===== src/rtl/dsp_mac_if.sv =====
// dsp_mac_if: operand and result streaming bundle for dsp_mac.
// The master modport is the producer/consumer side (drives operands and
// out_ready); the slave modport is the MAC itself.
interface dsp_mac_if #(
    parameter int width     = 16,
    parameter int acc_width = 48
);
    logic                        in_valid;
    logic                        in_ready;
    logic signed [width-1:0]     a;
    logic signed [width-1:0]     b;
    logic                        in_last;
    logic                        out_valid;
    logic                        out_ready;
    logic signed [acc_width-1:0] y;

    modport master (
        output in_valid, a, b, in_last, out_ready,
        input  in_ready, out_valid, y
    );

    modport slave (
        input  in_valid, a, b, in_last, out_ready,
        output in_ready, out_valid, y
    );
endinterface


===== src/rtl/dsp_mac.sv =====
// dsp_mac: three-stage pipelined signed multiply-accumulate with valid/ready
// streaming. Each vector (terminated by in_last) yields one dot-product on y.
// A single global advance freezes the whole pipe while a result waits.
// Optional feature: define DSP_MAC_SATURATE_EN to clamp the accumulation on
// signed overflow instead of wrapping modulo 2^acc_width.
module dsp_mac #(
    parameter int width     = 16,
    parameter int acc_width = 48
) (
    input  logic       clock,
    input  logic       reset,
    dsp_mac_if.slave   bus
);

    logic                        adv;

    logic                        s1_valid_q, s1_valid_d;
    logic signed [width-1:0]     s1_a_q, s1_a_d;
    logic signed [width-1:0]     s1_b_q, s1_b_d;
    logic                        s1_last_q, s1_last_d;

    logic                        s2_valid_q, s2_valid_d;
    logic signed [acc_width-1:0] s2_p_q, s2_p_d;
    logic                        s2_last_q, s2_last_d;

    logic signed [acc_width-1:0] acc_q, acc_d;
    logic signed [acc_width-1:0] y_q, y_d;
    logic                        out_valid_q, out_valid_d;

    logic signed [2*width-1:0]   prod;
    logic signed [acc_width-1:0] sum_raw;
    logic signed [acc_width-1:0] sum;

    // Whole pipe moves unless a finished result is sitting unconsumed.
    assign adv          = !(out_valid_q && !bus.out_ready);
    assign bus.in_ready = adv;
    assign bus.out_valid = out_valid_q;
    assign bus.y         = y_q;

    // Stage 1: capture the operand beat.
    always_comb begin
        s1_valid_d = s1_valid_q;
        s1_a_d     = s1_a_q;
        s1_b_d     = s1_b_q;
        s1_last_d  = s1_last_q;
        if (adv) begin
            s1_valid_d = bus.in_valid;
            if (bus.in_valid) begin
                s1_a_d    = bus.a;
                s1_b_d    = bus.b;
                s1_last_d = bus.in_last;
            end
        end
    end

    // Stage 2: signed product, sign-extended to the accumulator width.
    always_comb begin
        prod       = s1_a_q * s1_b_q;
        s2_valid_d = s2_valid_q;
        s2_p_d     = s2_p_q;
        s2_last_d  = s2_last_q;
        if (adv) begin
            s2_valid_d = s1_valid_q;
            if (s1_valid_q) begin
                s2_p_d    = acc_width'(prod);
                s2_last_d = s1_last_q;
            end
        end
    end

`ifdef DSP_MAC_SATURATE_EN
    // Accumulate with clamping: overflow only when both addends share a sign
    // and the raw sum's sign differs from it.
    always_comb begin
        sum_raw = acc_q + s2_p_q;
        sum     = sum_raw;
        if (!acc_q[acc_width-1] && !s2_p_q[acc_width-1] && sum_raw[acc_width-1]) begin
            sum = {1'b0, {(acc_width-1){1'b1}}};
        end else if (acc_q[acc_width-1] && s2_p_q[acc_width-1] && !sum_raw[acc_width-1]) begin
            sum = {1'b1, {(acc_width-1){1'b0}}};
        end
    end
`else
    // Accumulate with plain two's-complement wraparound.
    always_comb begin
        sum_raw = acc_q + s2_p_q;
        sum     = sum_raw;
    end
`endif

    // Stage 3: fold the product into acc; a last beat publishes and clears.
    always_comb begin
        acc_d       = acc_q;
        y_d         = y_q;
        out_valid_d = out_valid_q;
        if (adv) begin
            // adv implies any held result is being taken this edge.
            out_valid_d = 1'b0;
            if (s2_valid_q) begin
                if (s2_last_q) begin
                    y_d         = sum;
                    out_valid_d = 1'b1;
                    acc_d       = '0;
                end else begin
                    acc_d = sum;
                end
            end
        end
    end

    // State registers; reset discards in-flight beats and partial sums.
    always_ff @(posedge clock or negedge reset) begin
        if (!reset) begin
            s1_valid_q  <= 1'b0;
            s1_a_q      <= '0;
            s1_b_q      <= '0;
            s1_last_q   <= 1'b0;
            s2_valid_q  <= 1'b0;
            s2_p_q      <= '0;
            s2_last_q   <= 1'b0;
            acc_q       <= '0;
            y_q         <= '0;
            out_valid_q <= 1'b0;
        end else begin
            s1_valid_q  <= s1_valid_d;
            s1_a_q      <= s1_a_d;
            s1_b_q      <= s1_b_d;
            s1_last_q   <= s1_last_d;
            s2_valid_q  <= s2_valid_d;
            s2_p_q      <= s2_p_d;
            s2_last_q   <= s2_last_d;
            acc_q       <= acc_d;
            y_q         <= y_d;
            out_valid_q <= out_valid_d;
        end
    end

endmodule


===== src/flat_wrapper.sv =====
// flat-port wrapper written by rule: the top's interface ports become plain ports
module dsp_mac_flat 
#(
    parameter int width     = 16,
    parameter int acc_width = 48
)
  (clock, reset, bus_in_valid, bus_a, bus_b, bus_in_last, bus_out_ready, bus_in_ready, bus_out_valid, bus_y);
  dsp_mac_if #(.width(width), .acc_width(acc_width)) bus_i ();
  input  logic clock;
  input  logic reset;
  input wire logic [$bits(bus_i.in_valid)-1:0] bus_in_valid;
  input wire logic [$bits(bus_i.a)-1:0] bus_a;
  input wire logic [$bits(bus_i.b)-1:0] bus_b;
  input wire logic [$bits(bus_i.in_last)-1:0] bus_in_last;
  input wire logic [$bits(bus_i.out_ready)-1:0] bus_out_ready;
  output wire logic [$bits(bus_i.in_ready)-1:0] bus_in_ready;
  output wire logic [$bits(bus_i.out_valid)-1:0] bus_out_valid;
  output wire logic [$bits(bus_i.y)-1:0] bus_y;
  assign bus_i.in_valid = bus_in_valid;
  assign bus_i.a = bus_a;
  assign bus_i.b = bus_b;
  assign bus_i.in_last = bus_in_last;
  assign bus_i.out_ready = bus_out_ready;
  assign bus_in_ready = bus_i.in_ready;
  assign bus_out_valid = bus_i.out_valid;
  assign bus_y = bus_i.y;
  dsp_mac #(.width(width), .acc_width(acc_width)) u_core (.clock(clock), .reset(reset), .bus(bus_i));
endmodule

===== config.mk =====
export PLATFORM = ihp-sg13g2
export DESIGN_NAME = dsp_mac_flat
export DESIGN_NICKNAME = d
export VERILOG_FILES = /design/src/rtl/dsp_mac_if.sv /design/src/rtl/dsp_mac.sv /design/src/flat_wrapper.sv
export SDC_FILE = /design/constraint.sdc
export NUM_CORES = 1
export LEC_CHECK = 0
export BUFFER_PORTS_ARGS = -buffer_cell sg13g2_buf_2
export CORE_MARGIN = 20
export CORE_UTILIZATION = 59
export DETAILED_ROUTE_END_ITERATION = 12
export GPL_TIMING_DRIVEN = 0
export PLACE_DENSITY = 0.8
export SLEW_MARGIN = 20
export SYNTH_ARGS = -nofsm -noshare
export SYNTH_HDL_FRONTEND = slang
export SYNTH_SLANG_ARGS = --single-unit
export TNS_END_PERCENT = 1

===== constraint.sdc =====
create_clock -name clock -period 4 [get_ports clock]
set_input_delay 0.8 -clock clock [delete_from_list [all_inputs] [get_ports clock]]
set_output_delay 0.8 -clock clock [all_outputs]
set_load 0.02 [all_outputs]

==> results of run 1 <==
per-stage QoR:
step | setup slack [ns] | hold WS (ns) | instances | setup TNS (ns) | utilization, %
after global placement | -1.003 | 0.2703 | 3499 | -7.207 | 61.61
after CTS | -1.235 | 0.2840 | 3757 | -7.528 | 66.57
after global routing | -1.579 | 0.2941 | 3816 | -14.77 | 67.70
after detailed placement | -1.949 | 0.2751 | 3679 | -26.02 | 63.54
after floorplan | 0.00008926 | 0.2624 | 3413 | 0 | -
final | -1.296 | 0.2784 | 3816 | -8.164 | 67.70
sequential cells by signal, summed over array words and instances, names as in the netlist:
signal	flops
u_core.s2_last_q	1
u_core.s2_p_q	32
u_core.acc_q	48
u_core.s1_last_q	1
u_core.s1_valid_q	1
u_core.bus.y	48
u_core.s1_b_q	16
u_core.s2_valid_q	1
u_core.bus.out_valid	1
u_core.s1_a_q	16
how the worst max path moves through the flow:
stage,from,end,slack [ns]
2_1_floorplan,u_core.s1_b_q[4],u_core.s2_p_q[31],0.00009
3_3_place_gp,u_core.s1_a_q[1],u_core.s2_p_q[31],-1.00
3_5_place_dp,u_core.s1_a_q[2],u_core.s2_p_q[31],-1.95
4_1_cts,u_core.s1_b_q[1],u_core.s2_p_q[31],-1.23
5_1_grt,u_core.s1_a_q[2],u_core.s2_p_q[31],-1.58
6_report,u_core.s1_a_q[0],u_core.s2_p_q[31],-1.30
layer usage:
metal / up-vias / track usage [%] / part of all wire, % / wire length [µm]
Metal1: 12222 / - / - / -
Metal2: 11513 / 34.62 / 45 / 48140
Metal3: 1633 / 22.53 / 42 / 44740
Metal4: 109 / 2.534 / 12 / 12730
Metal5: - / 0.08866 / 1.0 / 1089
cell families after synthesis:
logic type | count (synthesis)
and+or+nand+nor | 1329
AOI/OAI and AO/OA | 789
buffers and inverters | 450
DFF | 165
muxes | 54
xor gates and xnor gates | 626
synthesized netlist by cell type, drive strengths merged (70+ instances only):
cell,instances,area share [%]
nor2,220,3.9
a22oi,78,2.1
o21ai,417,9.3
nand3,70,1.6
xnor2,456,16
a21oi,183,4.1
and2,86,1.9
dfrbpq,165,20
or2,75,1.7
xor2,170,6.1
buf,351,7.9
a21o,72,2.3
inv,99,1.3
nand2,574,10
nand2b,71,1.6
worst max-delay path: cells and delay by family, from the launching register on:
family	cells	cell delay (ns)
simple gates	8	1.27
compound gates	15	1.68
xor+xnor	5	0.94
flops	1	0.18
buf+inv	11	1.13
what timing repair did:
action                                  4_1_cts  5_1_grt
setup buffers                                24       60
endpoints found under the setup margin       51       50
pin swaps                                    33       77
hold endpoints to repair                      0        0
gates resized for setup                      81       60
cell type report:
cell class	instances	share of cell area, %
Buffer	350	7.275
Clock buffer	49	3.292
Clock inverter	5	0.05956
Inverter	99	1.179
Multi-Input combinational cell	2798	63.81
Sequential cell	165	17.69
Timing Repair Buffer	350	6.695
==> flow_summary.json, run 1 <==
{
  "drc": 0,
  "layout_common_cells": "563 x nand2_1, 456 x xnor2_1, 428 x buf_1, 417 x o21ai_1, 218 x nor2_1",
  "synth_cells": 3413,
  "fillCellCount": 3471,
  "synth_cell_types": 35,
  "multiInputGateArea_um2": 29160,
  "synth_comb_area_leader": "simple AND/OR/NAND/NOR gates",
  "max-cap-violations": 0,
  "ctsHoldBuffers": 0,
  "crit_type": "reg -> reg",
  "synth_simple_gate_area_share_pct": 27.21,
  "violations": "max-fanout violations, negative setup slack",
  "yosysWarnings": 1,
  "synth_nets": 3450,
  "crit_path_max_incr_delay_ns": 0.26,
  "final-seq-area_um2": 8083,
  "gr-total-overflow": 0,
  "synthXorXnorAreaFrac_pct": 22.28,
  "design_area_um2": 45690,
  "vias_per_cell": 6.676,
  "grt_max_degree": 17,
  "htreeDepth": 5,
  "root_buffer": "buf_8",
  "r2r_end": "u_core.s2_p_q[31]",
  "port_buffers": 86,
  "grt_pass1_wl_um": 159300,
  "first_global_vias": 23254,
  "cts_buffers": 49,
  "taps": 0,
  "outcome": "finished with violations",
  "cts_tree": "done",
  "syn_to_final_growth_pct": 12.02,
  "wirelength_um": 106700,
  "dieArea_um2": 91770,
  "skew_ns": 0.02402,
  "min_to": "u_core.bus.y[38]",
  "num_io_pins": 87,
  "layout_setup_ws_ns": -1.296,
  "drv_fanout": 1,
  "postRouteAntennaNets": 0,
  "syn-cell-area_um2": 40790,
  "cts_num_sinks": 165,
  "drtPass1Iterations": 5,
  "synth_seq_cells": 165,
  "fp.coreArea_um2": 67490,
  "rr_worst_depth": 39,
  "clk_latency_ns": 0.39,
  "ys.flop_type": "dfrbpq_1",
  "fmax_ghz": 0.1888,
  "place.gp.congestion": 0.5567,
  "start_kind": "flip-flop",
  "hold_depth": 2,
  "dp_hpwl_um": 86580,
  "grtUsageTotal_pct": 14.57,
  "timing.rr.start": "u_core.s1_a_q[0]",
  "worst_slew_pin_slew_ns": 0.4727,
  "diodes": 0,
  "period_share_pct": 132.4,
  "ys_seq_area_share_pct": 19.82,
  "drive_gt1_share_pct": 9.617,
  "initialDrtViolationCount": 2362,
  "final_nets": 3850,
  "cp_data_arrival_time_ns": 5.56,
  "slowest_stage": "xnor2_1",
  "hold_class": "reg -> reg",
  "vias": 25477,
  "holdCritStartpoint": "u_core.bus.y[38]",
  "synth_area_per_cell_um2": 11.95,
  "post_drt_wl_per_cell_um": 27.96,
  "crit_fanout": 8,
  "antenna_found_initial": 0,
  "cp.required_ns": 4.26,
  "slew_headroom_pct": 81.15,
  "synth_compound_area_share_pct": 19.09,
  "muxShareOfSynthArea_pct": 2.402,
  "path_clk_slew_ns": 0.04,
  "start_util_pct": 60.44,
  "rrSetupSlack_ns": -1.30,
  "rows": 68,
  "die_width_um": 302.9,
  "min_period_ns": 5.296,
  "clockBufferDepth": 3,
  "placed_cell_area_um2": 42890,
  "setup_viol": 14,
  "drv_slew": 0,
  "cp-end-kind": "flip-flop",
  "rsz0062_at_grt": "true",
  "hold_viol": 0,
  "final_common_cell": "nand2_1",
  "die_h_um": 302.9
}
Power of run 1 is left out: the tool's default activity adds up to more than one toggle a clock period on the data nets, which glitch-free logic cannot reach.
==> inputs of run 2 (changes only) <==
--- a/config.mk
+++ b/config.mk
@@ -7,10 +7,10 @@
 export LEC_CHECK = 0
 export BUFFER_PORTS_ARGS = -buffer_cell sg13g2_buf_2
 export CORE_MARGIN = 20
-export CORE_UTILIZATION = 59
+export CORE_UTILIZATION = 56
 export DETAILED_ROUTE_END_ITERATION = 12
 export GPL_TIMING_DRIVEN = 0
-export PLACE_DENSITY = 0.8
+export PLACE_DENSITY = 0.76
 export SLEW_MARGIN = 20
 export SYNTH_ARGS = -nofsm -noshare
 export SYNTH_HDL_FRONTEND = slang
==> run 2 against run 1 <==
Critical path depth down 5. The flow still finishes with violations (max-fanout violations, negative setup slack). Global-route usage barely moved. Clock-buffer cell count stayed put. Routed wire length grew 6.7%. Critical endpoint unchanged.
==> flow_summary.json, run 2 (same netlist as run 1, synthesis figures left out) <==
{
  "period_share_pct": 134.8,
  "crit_fanout": 8,
  "final_nets": 4011,
  "grt_max_degree": 17,
  "cts_tree": "done",
  "crit_start": "u_core.s1_b_q[9]",
  "die_width_um": 309.9,
  "crit_type": "reg -> reg",
  "hold_viol": 0,
  "hold_class": "reg -> reg",
  "die_h_um": 309.9,
  "start_util_pct": 57.24,
  "syn_to_final_growth_pct": 16.64,
  "cp.required_ns": 4.26,
  "antenna_found_initial": 0,
  "rsz0062_at_grt": "true",
  "worst-path-buf-inv": 8,
  "ctsHoldBuffers": 0,
  "skew_ns": 0.02308,
  "fillCellCount": 3596,
  "worst_slew_pin_slew_ns": 0.4423,
  "slew_headroom_pct": 82.36,
  "rrSetupSlack_ns": -1.39,
  "path_clk_slew_ns": 0.03,
  "first_global_vias": 23955,
  "layout_setup_ws_ns": -1.391,
  "r2r_end": "u_core.s2_p_q[31]",
  "layout_common_cells": "558 x buf_1, 554 x nand2_1, 456 x xnor2_1, 417 x o21ai_1, 210 x nor2_1",
  "max-cap-violations": 0,
  "setup.worst_path.end": "u_core.s2_p_q[31]",
  "final_common_cell": "buf_1",
  "postLayoutCoreUtil_pct": 66.77,
  "taps": 0,
  "place.gp.congestion": 0.5373,
  "fmax_ghz": 0.1855,
  "cts_num_sinks": 165,
  "drv_slew": 0,
  "cts_buffers": 49,
  "outcome": "finished with violations",
  "fp.coreArea_um2": 71250,
  "rr_worst_depth": 34,
  "setup_viol": 25,
  "drc": 0,
  "drive_gt1_share_pct": 11.06,
  "start_kind": "flip-flop",
  "post_drt_wl_per_cell_um": 28.62,
  "clk_latency_ns": 0.39,
  "slowest_stage": "or4_1",
  "clockBufferDepth": 3,
  "wirelength_um": 113800,
  "vias_per_cell": 6.675,
  "port_buffers": 86,
  "violations": "max-fanout violations, negative setup slack",
  "grt_pass1_wl_um": 165800,
  "cp_top_family": "compound AO/OA/AOI/OAI gates",
  "vias": 26546,
  "grtUsageTotal_pct": 14.55,
  "dp_hpwl_um": 87810,
  "diodes": 0,
  "min_period_ns": 5.391,
  "root_buffer": "buf_8",
  "drv_fanout": 1,
  "gr-total-overflow": 0,
  "postRouteAntennaNets": 0,
  "htreeDepth": 5,
  "initialDrtViolationCount": 2645,
  "dieArea_um2": 96030,
  "worst_path_most_repeated_cell": "xnor2_1",
  "cp_data_arrival_time_ns": 5.65,
  "crit_path_max_incr_delay_ns": 0.28,
  "timing.rr.start": "u_core.s1_b_q[9]",
  "rows": 70,
  "cp-end-kind": "flip-flop",
  "num_io_pins": 87,
  "drtPass1Iterations": 5,
  "cp_num_cells": 34
}
-- run 2: tightest hold or removal path, stage by stage, from the launching register on --
cell and delay (ns):
dfrbpq_1 0.17, nand2_1 0.03, o21ai_1 0.04
-- run 2: through the flow --
| step | setup WS (ns) | instances | hold slack [ns] | area [µm²] | setup TNS, ns |
|---|---|---|---|---|---|
| global route | -1.669 | 3977 | 0.2965 | 47580 | -22.72 |
| CTS | -1.296 | 3870 | 0.2824 | 45670 | -11.97 |
| finish | -1.391 | 3977 | 0.2779 | 47580 | -14.82 |
| floorplan | 0.00008926 | 3413 | 0.2624 | 40800 | 0 |
| detailed placement | -2.085 | 3678 | 0.2753 | 42880 | -27.67 |
| global placement | -1.051 | 3499 | 0.2708 | 41580 | -8.177 |
-- run 2: layout make-up --
type                       instances  area (µm²)  share of cell area [%]
timing repair buffer             519        4647                   9.767
sequential                       165        8092                   17.01
clock inverter                     5       27.22                 0.05721
inverter                          99       542.5                   1.140
multi-input combinational       2798       29290                   61.56
clock buffer                      49        1504                   3.162
buffer                           342        3475                   7.303
-- run 2: worst min-delay path by stage --
stage	from	to	slack, ns	depth (start not counted)
finish	u_core.bus.y[41]	u_core.bus.y[41]	0.28	2
detailed placement	u_core.bus.y[7]	u_core.bus.y[7]	0.28	2
floorplan	u_core.s2_p_q[29]	u_core.s2_p_q[29]	0.26	2
CTS	u_core.bus.y[41]	u_core.bus.y[41]	0.28	2
global placement	u_core.bus.y[19]	u_core.bus.y[19]	0.27	2
global route	u_core.bus.y[41]	u_core.bus.y[41]	0.30	2
-- run 2: repair_timing --
item | 4_1_cts | 5_1_grt
pin swaps | 34 | 151
gates cloned | 0 | 0
gates resized for setup | 74 | 187
endpoints found under the hold margin | 0 | 0
setup buffers | 138 | 138
endpoints found under the setup margin | 52 | 56
-- run 2: layer usage --
layer   GRT usage [%]  vias up  wire (µm)
Metal4          2.574      104      15660
Metal3          22.36     1954      46920
Metal5              0        -        954
Metal2          34.81    11960      50290
Metal1              -    12528          -
Power of run 2 is left out for the same reason.
==> inputs of run 3 (changes only) <==
--- a/config.mk
+++ b/config.mk
@@ -5,14 +5,15 @@
 export SDC_FILE = /design/constraint.sdc
 export NUM_CORES = 1
 export LEC_CHECK = 0
+export ABC_AREA = 1
 export BUFFER_PORTS_ARGS = -buffer_cell sg13g2_buf_2
 export CORE_MARGIN = 20
 export CORE_UTILIZATION = 56
 export DETAILED_ROUTE_END_ITERATION = 12
 export GPL_TIMING_DRIVEN = 0
-export PLACE_DENSITY = 0.76
+export PLACE_DENSITY = 0.77
 export SLEW_MARGIN = 20
 export SYNTH_ARGS = -nofsm -noshare
 export SYNTH_HDL_FRONTEND = slang
 export SYNTH_SLANG_ARGS = --single-unit
-export TNS_END_PERCENT = 1
+export TNS_END_PERCENT = 100
==> run 3 against run 2 <==
The run still ends with max-fanout violations, negative setup slack unresolved. Synthesized area shrank 13%. Clock skew decreased by 0.0060 ns. Worst setup slack improved by 1.2 ns. Critical path type unchanged.
==> flow_summary.json, run 3 <==
{
  "drive_gt1_share_pct": 11.99,
  "crit_path_max_incr_delay_ns": 0.21,
  "first_global_vias": 19065,
  "worst_path_most_repeated_cell": "nand2_2",
  "yosysWarnings": 1,
  "grtUsageTotal_pct": 12.00,
  "ys.flop_type": "dfrbpq_1",
  "violations": "max-fanout violations, negative setup slack",
  "post_drt_wl_per_cell_um": 23.52,
  "skew_ns": 0.01712,
  "die_width_um": 292.4,
  "outcome": "finished with violations",
  "taps": 0,
  "postRouteAntennaNets": 0,
  "multiInputGateArea_um2": 24350,
  "vias_per_cell": 5.936,
  "worst-path-buf-inv": 5,
  "cp_data_arrival_time_ns": 4.46,
  "layout_common_cells": "541 x nand2_1, 323 x buf_1, 301 x xnor2_1, 296 x nor2_1, 286 x inv_1",
  "synth_cells": 2998,
  "final-seq-area_um2": 8089,
  "ys_seq_area_share_pct": 22.65,
  "num_io_pins": 87,
  "antenna_found_initial": 0,
  "final_common_cell": "nand2_1",
  "ctsHoldBuffers": 0,
  "placed_cell_area_um2": 37310,
  "clockBufferDepth": 3,
  "max-cap-violations": 0,
  "rows": 66,
  "grt_max_degree": 17,
  "fmax_ghz": 0.2380,
  "die_h_um": 292.4,
  "port_buffers": 86,
  "htreeDepth": 5,
  "stdcell_count": 3444,
  "synth_common_cells": "562 x nand2_1, 301 x nor2_1, 301 x xnor2_1, 283 x inv_1, 269 x xor2_1",
  "period_share_pct": 105.0,
  "dp_cells": 3200,
  "design_area_um2": 40950,
  "clk_latency_ns": 0.39,
  "crit_fanout": 8,
  "syn-cell-area_um2": 35690,
  "final_nets": 3478,
  "fillCellCount": 3306,
  "fp.coreArea_um2": 62870,
  "drv_fanout": 1,
  "initialDrtViolationCount": 1298,
  "cts_buffers": 49,
  "hold_class": "reg -> reg",
  "cts_num_sinks": 165,
  "path_clk_slew_ns": 0.03,
  "setup_viol": 8,
  "grt_pass1_wl_um": 122800,
  "synth_area_per_cell_um2": 11.90,
  "root_buffer": "buf_8",
  "crit_type": "reg -> reg",
  "rsz0062_at_grt": "true",
  "vias": 20445,
  "start_util_pct": 56.76,
  "layout_setup_ws_ns": -0.2010,
  "drc": 0,
  "netlist.area_leader.share_pct": 22.65,
  "slowest_stage": "dfrbpq_1",
  "dieArea_um2": 85520,
  "wirelength_um": 81020,
  "diodes": 0,
  "start_kind": "flip-flop",
  "gr-total-overflow": 0,
  "synth_cell_types": 36,
  "cp_top_family": "XOR/XNOR gates",
  "dp_worst_setup_slack_ns": -0.4946,
  "ys_top_cells_by_area": "dfrbpq_1 23%, xnor2_1 12%, nand2_1 11%",
  "cp.required_ns": 4.26,
  "syn_to_final_growth_pct": 14.74,
  "min_period_ns": 4.201,
  "cp-end-kind": "flip-flop",
  "drtPass1Iterations": 5,
  "synth_seq_cells": 165,
  "place.gp.congestion": 0.4808,
  "slew_headroom_pct": 86.76,
  "worst_slew_pin_slew_ns": 0.3320,
  "hold_viol": 0,
  "synth_nets": 3035,
  "drv_slew": 0,
  "cts_tree": "done",
  "synth.most_common_cell": "nand2_1",
  "dp_hpwl_um": 65300,
  "yosysTopAreaCell": "dfrbpq_1"
}
[run 3: per-stage QoR]
step                utilization, %  setup TNS, ns  hold WS [ns]
finish                       65.13        -0.9796        0.2989
global route                 65.13         -3.216        0.3104
CTS                          63.54              0        0.2972
detailed placement           59.34         -2.355        0.2834
global placement             58.00              0        0.2819
floorplan                        -              0        0.2762
[run 3: final cells by class]
class / count / area share [%]
clock buffer: 49 / 3.674
timing repair buffer: 394 / 8.601
buffer: 127 / 4.289
inverter: 298 / 4.157
sequential: 165 / 19.75
clock inverter: 5 / 0.06647
multi-input combinational: 2406 / 59.46
[run 3: timing repair]
item,CTS,global route
endpoints found under the setup margin,7,27
resized for setup,68,68
pin swaps,55,96
setup buffers,117,82
[run 3: kinds of logic after synthesis]
| group | count (synthesis) | share of synthesized area, % |
|---|---|---|
| simple gates | 1343 | 30.44 |
| xor+xnor | 570 | 23.19 |
| compound gates | 464 | 12.67 |
| buf+inv | 427 | 9.584 |
| flops | 165 | 22.65 |
| mux | 29 | 1.474 |
[run 3: routing by layer]
metal	up-vias	wire length, µm	track usage, %
Metal2	9130	41460	30.23
Metal5	-	66	0
Metal3	913	32210	17.55
Metal4	11	7279	1.774
Metal1	10391	-	-
[run 3: worst min-delay path: cells and delay by family, from the launching register on]
kind / cells / cell delay (ns)
simple gates: 2 / 0.08
flops: 1 / 0.18
[run 3: final timing paths]
path	startpoint	endpoint	slack, ns	cells past startpoint
max	u_core.s1_b_q[6]	u_core.s2_p_q[30]	-0.20	35
min	u_core.bus.y[44]	u_core.bus.y[44]	0.30	2
max reg2reg	u_core.s1_b_q[6]	u_core.s2_p_q[30]	-0.20	35
min reg2reg	u_core.bus.y[44]	u_core.bus.y[44]	0.30	2
max in group asynchronous	reset	u_core.s1_a_q[10]	1.71	7
min in group asynchronous	reset	u_core.s2_p_q[9]	1.04	3
Power of run 3 is left out for the same reason.
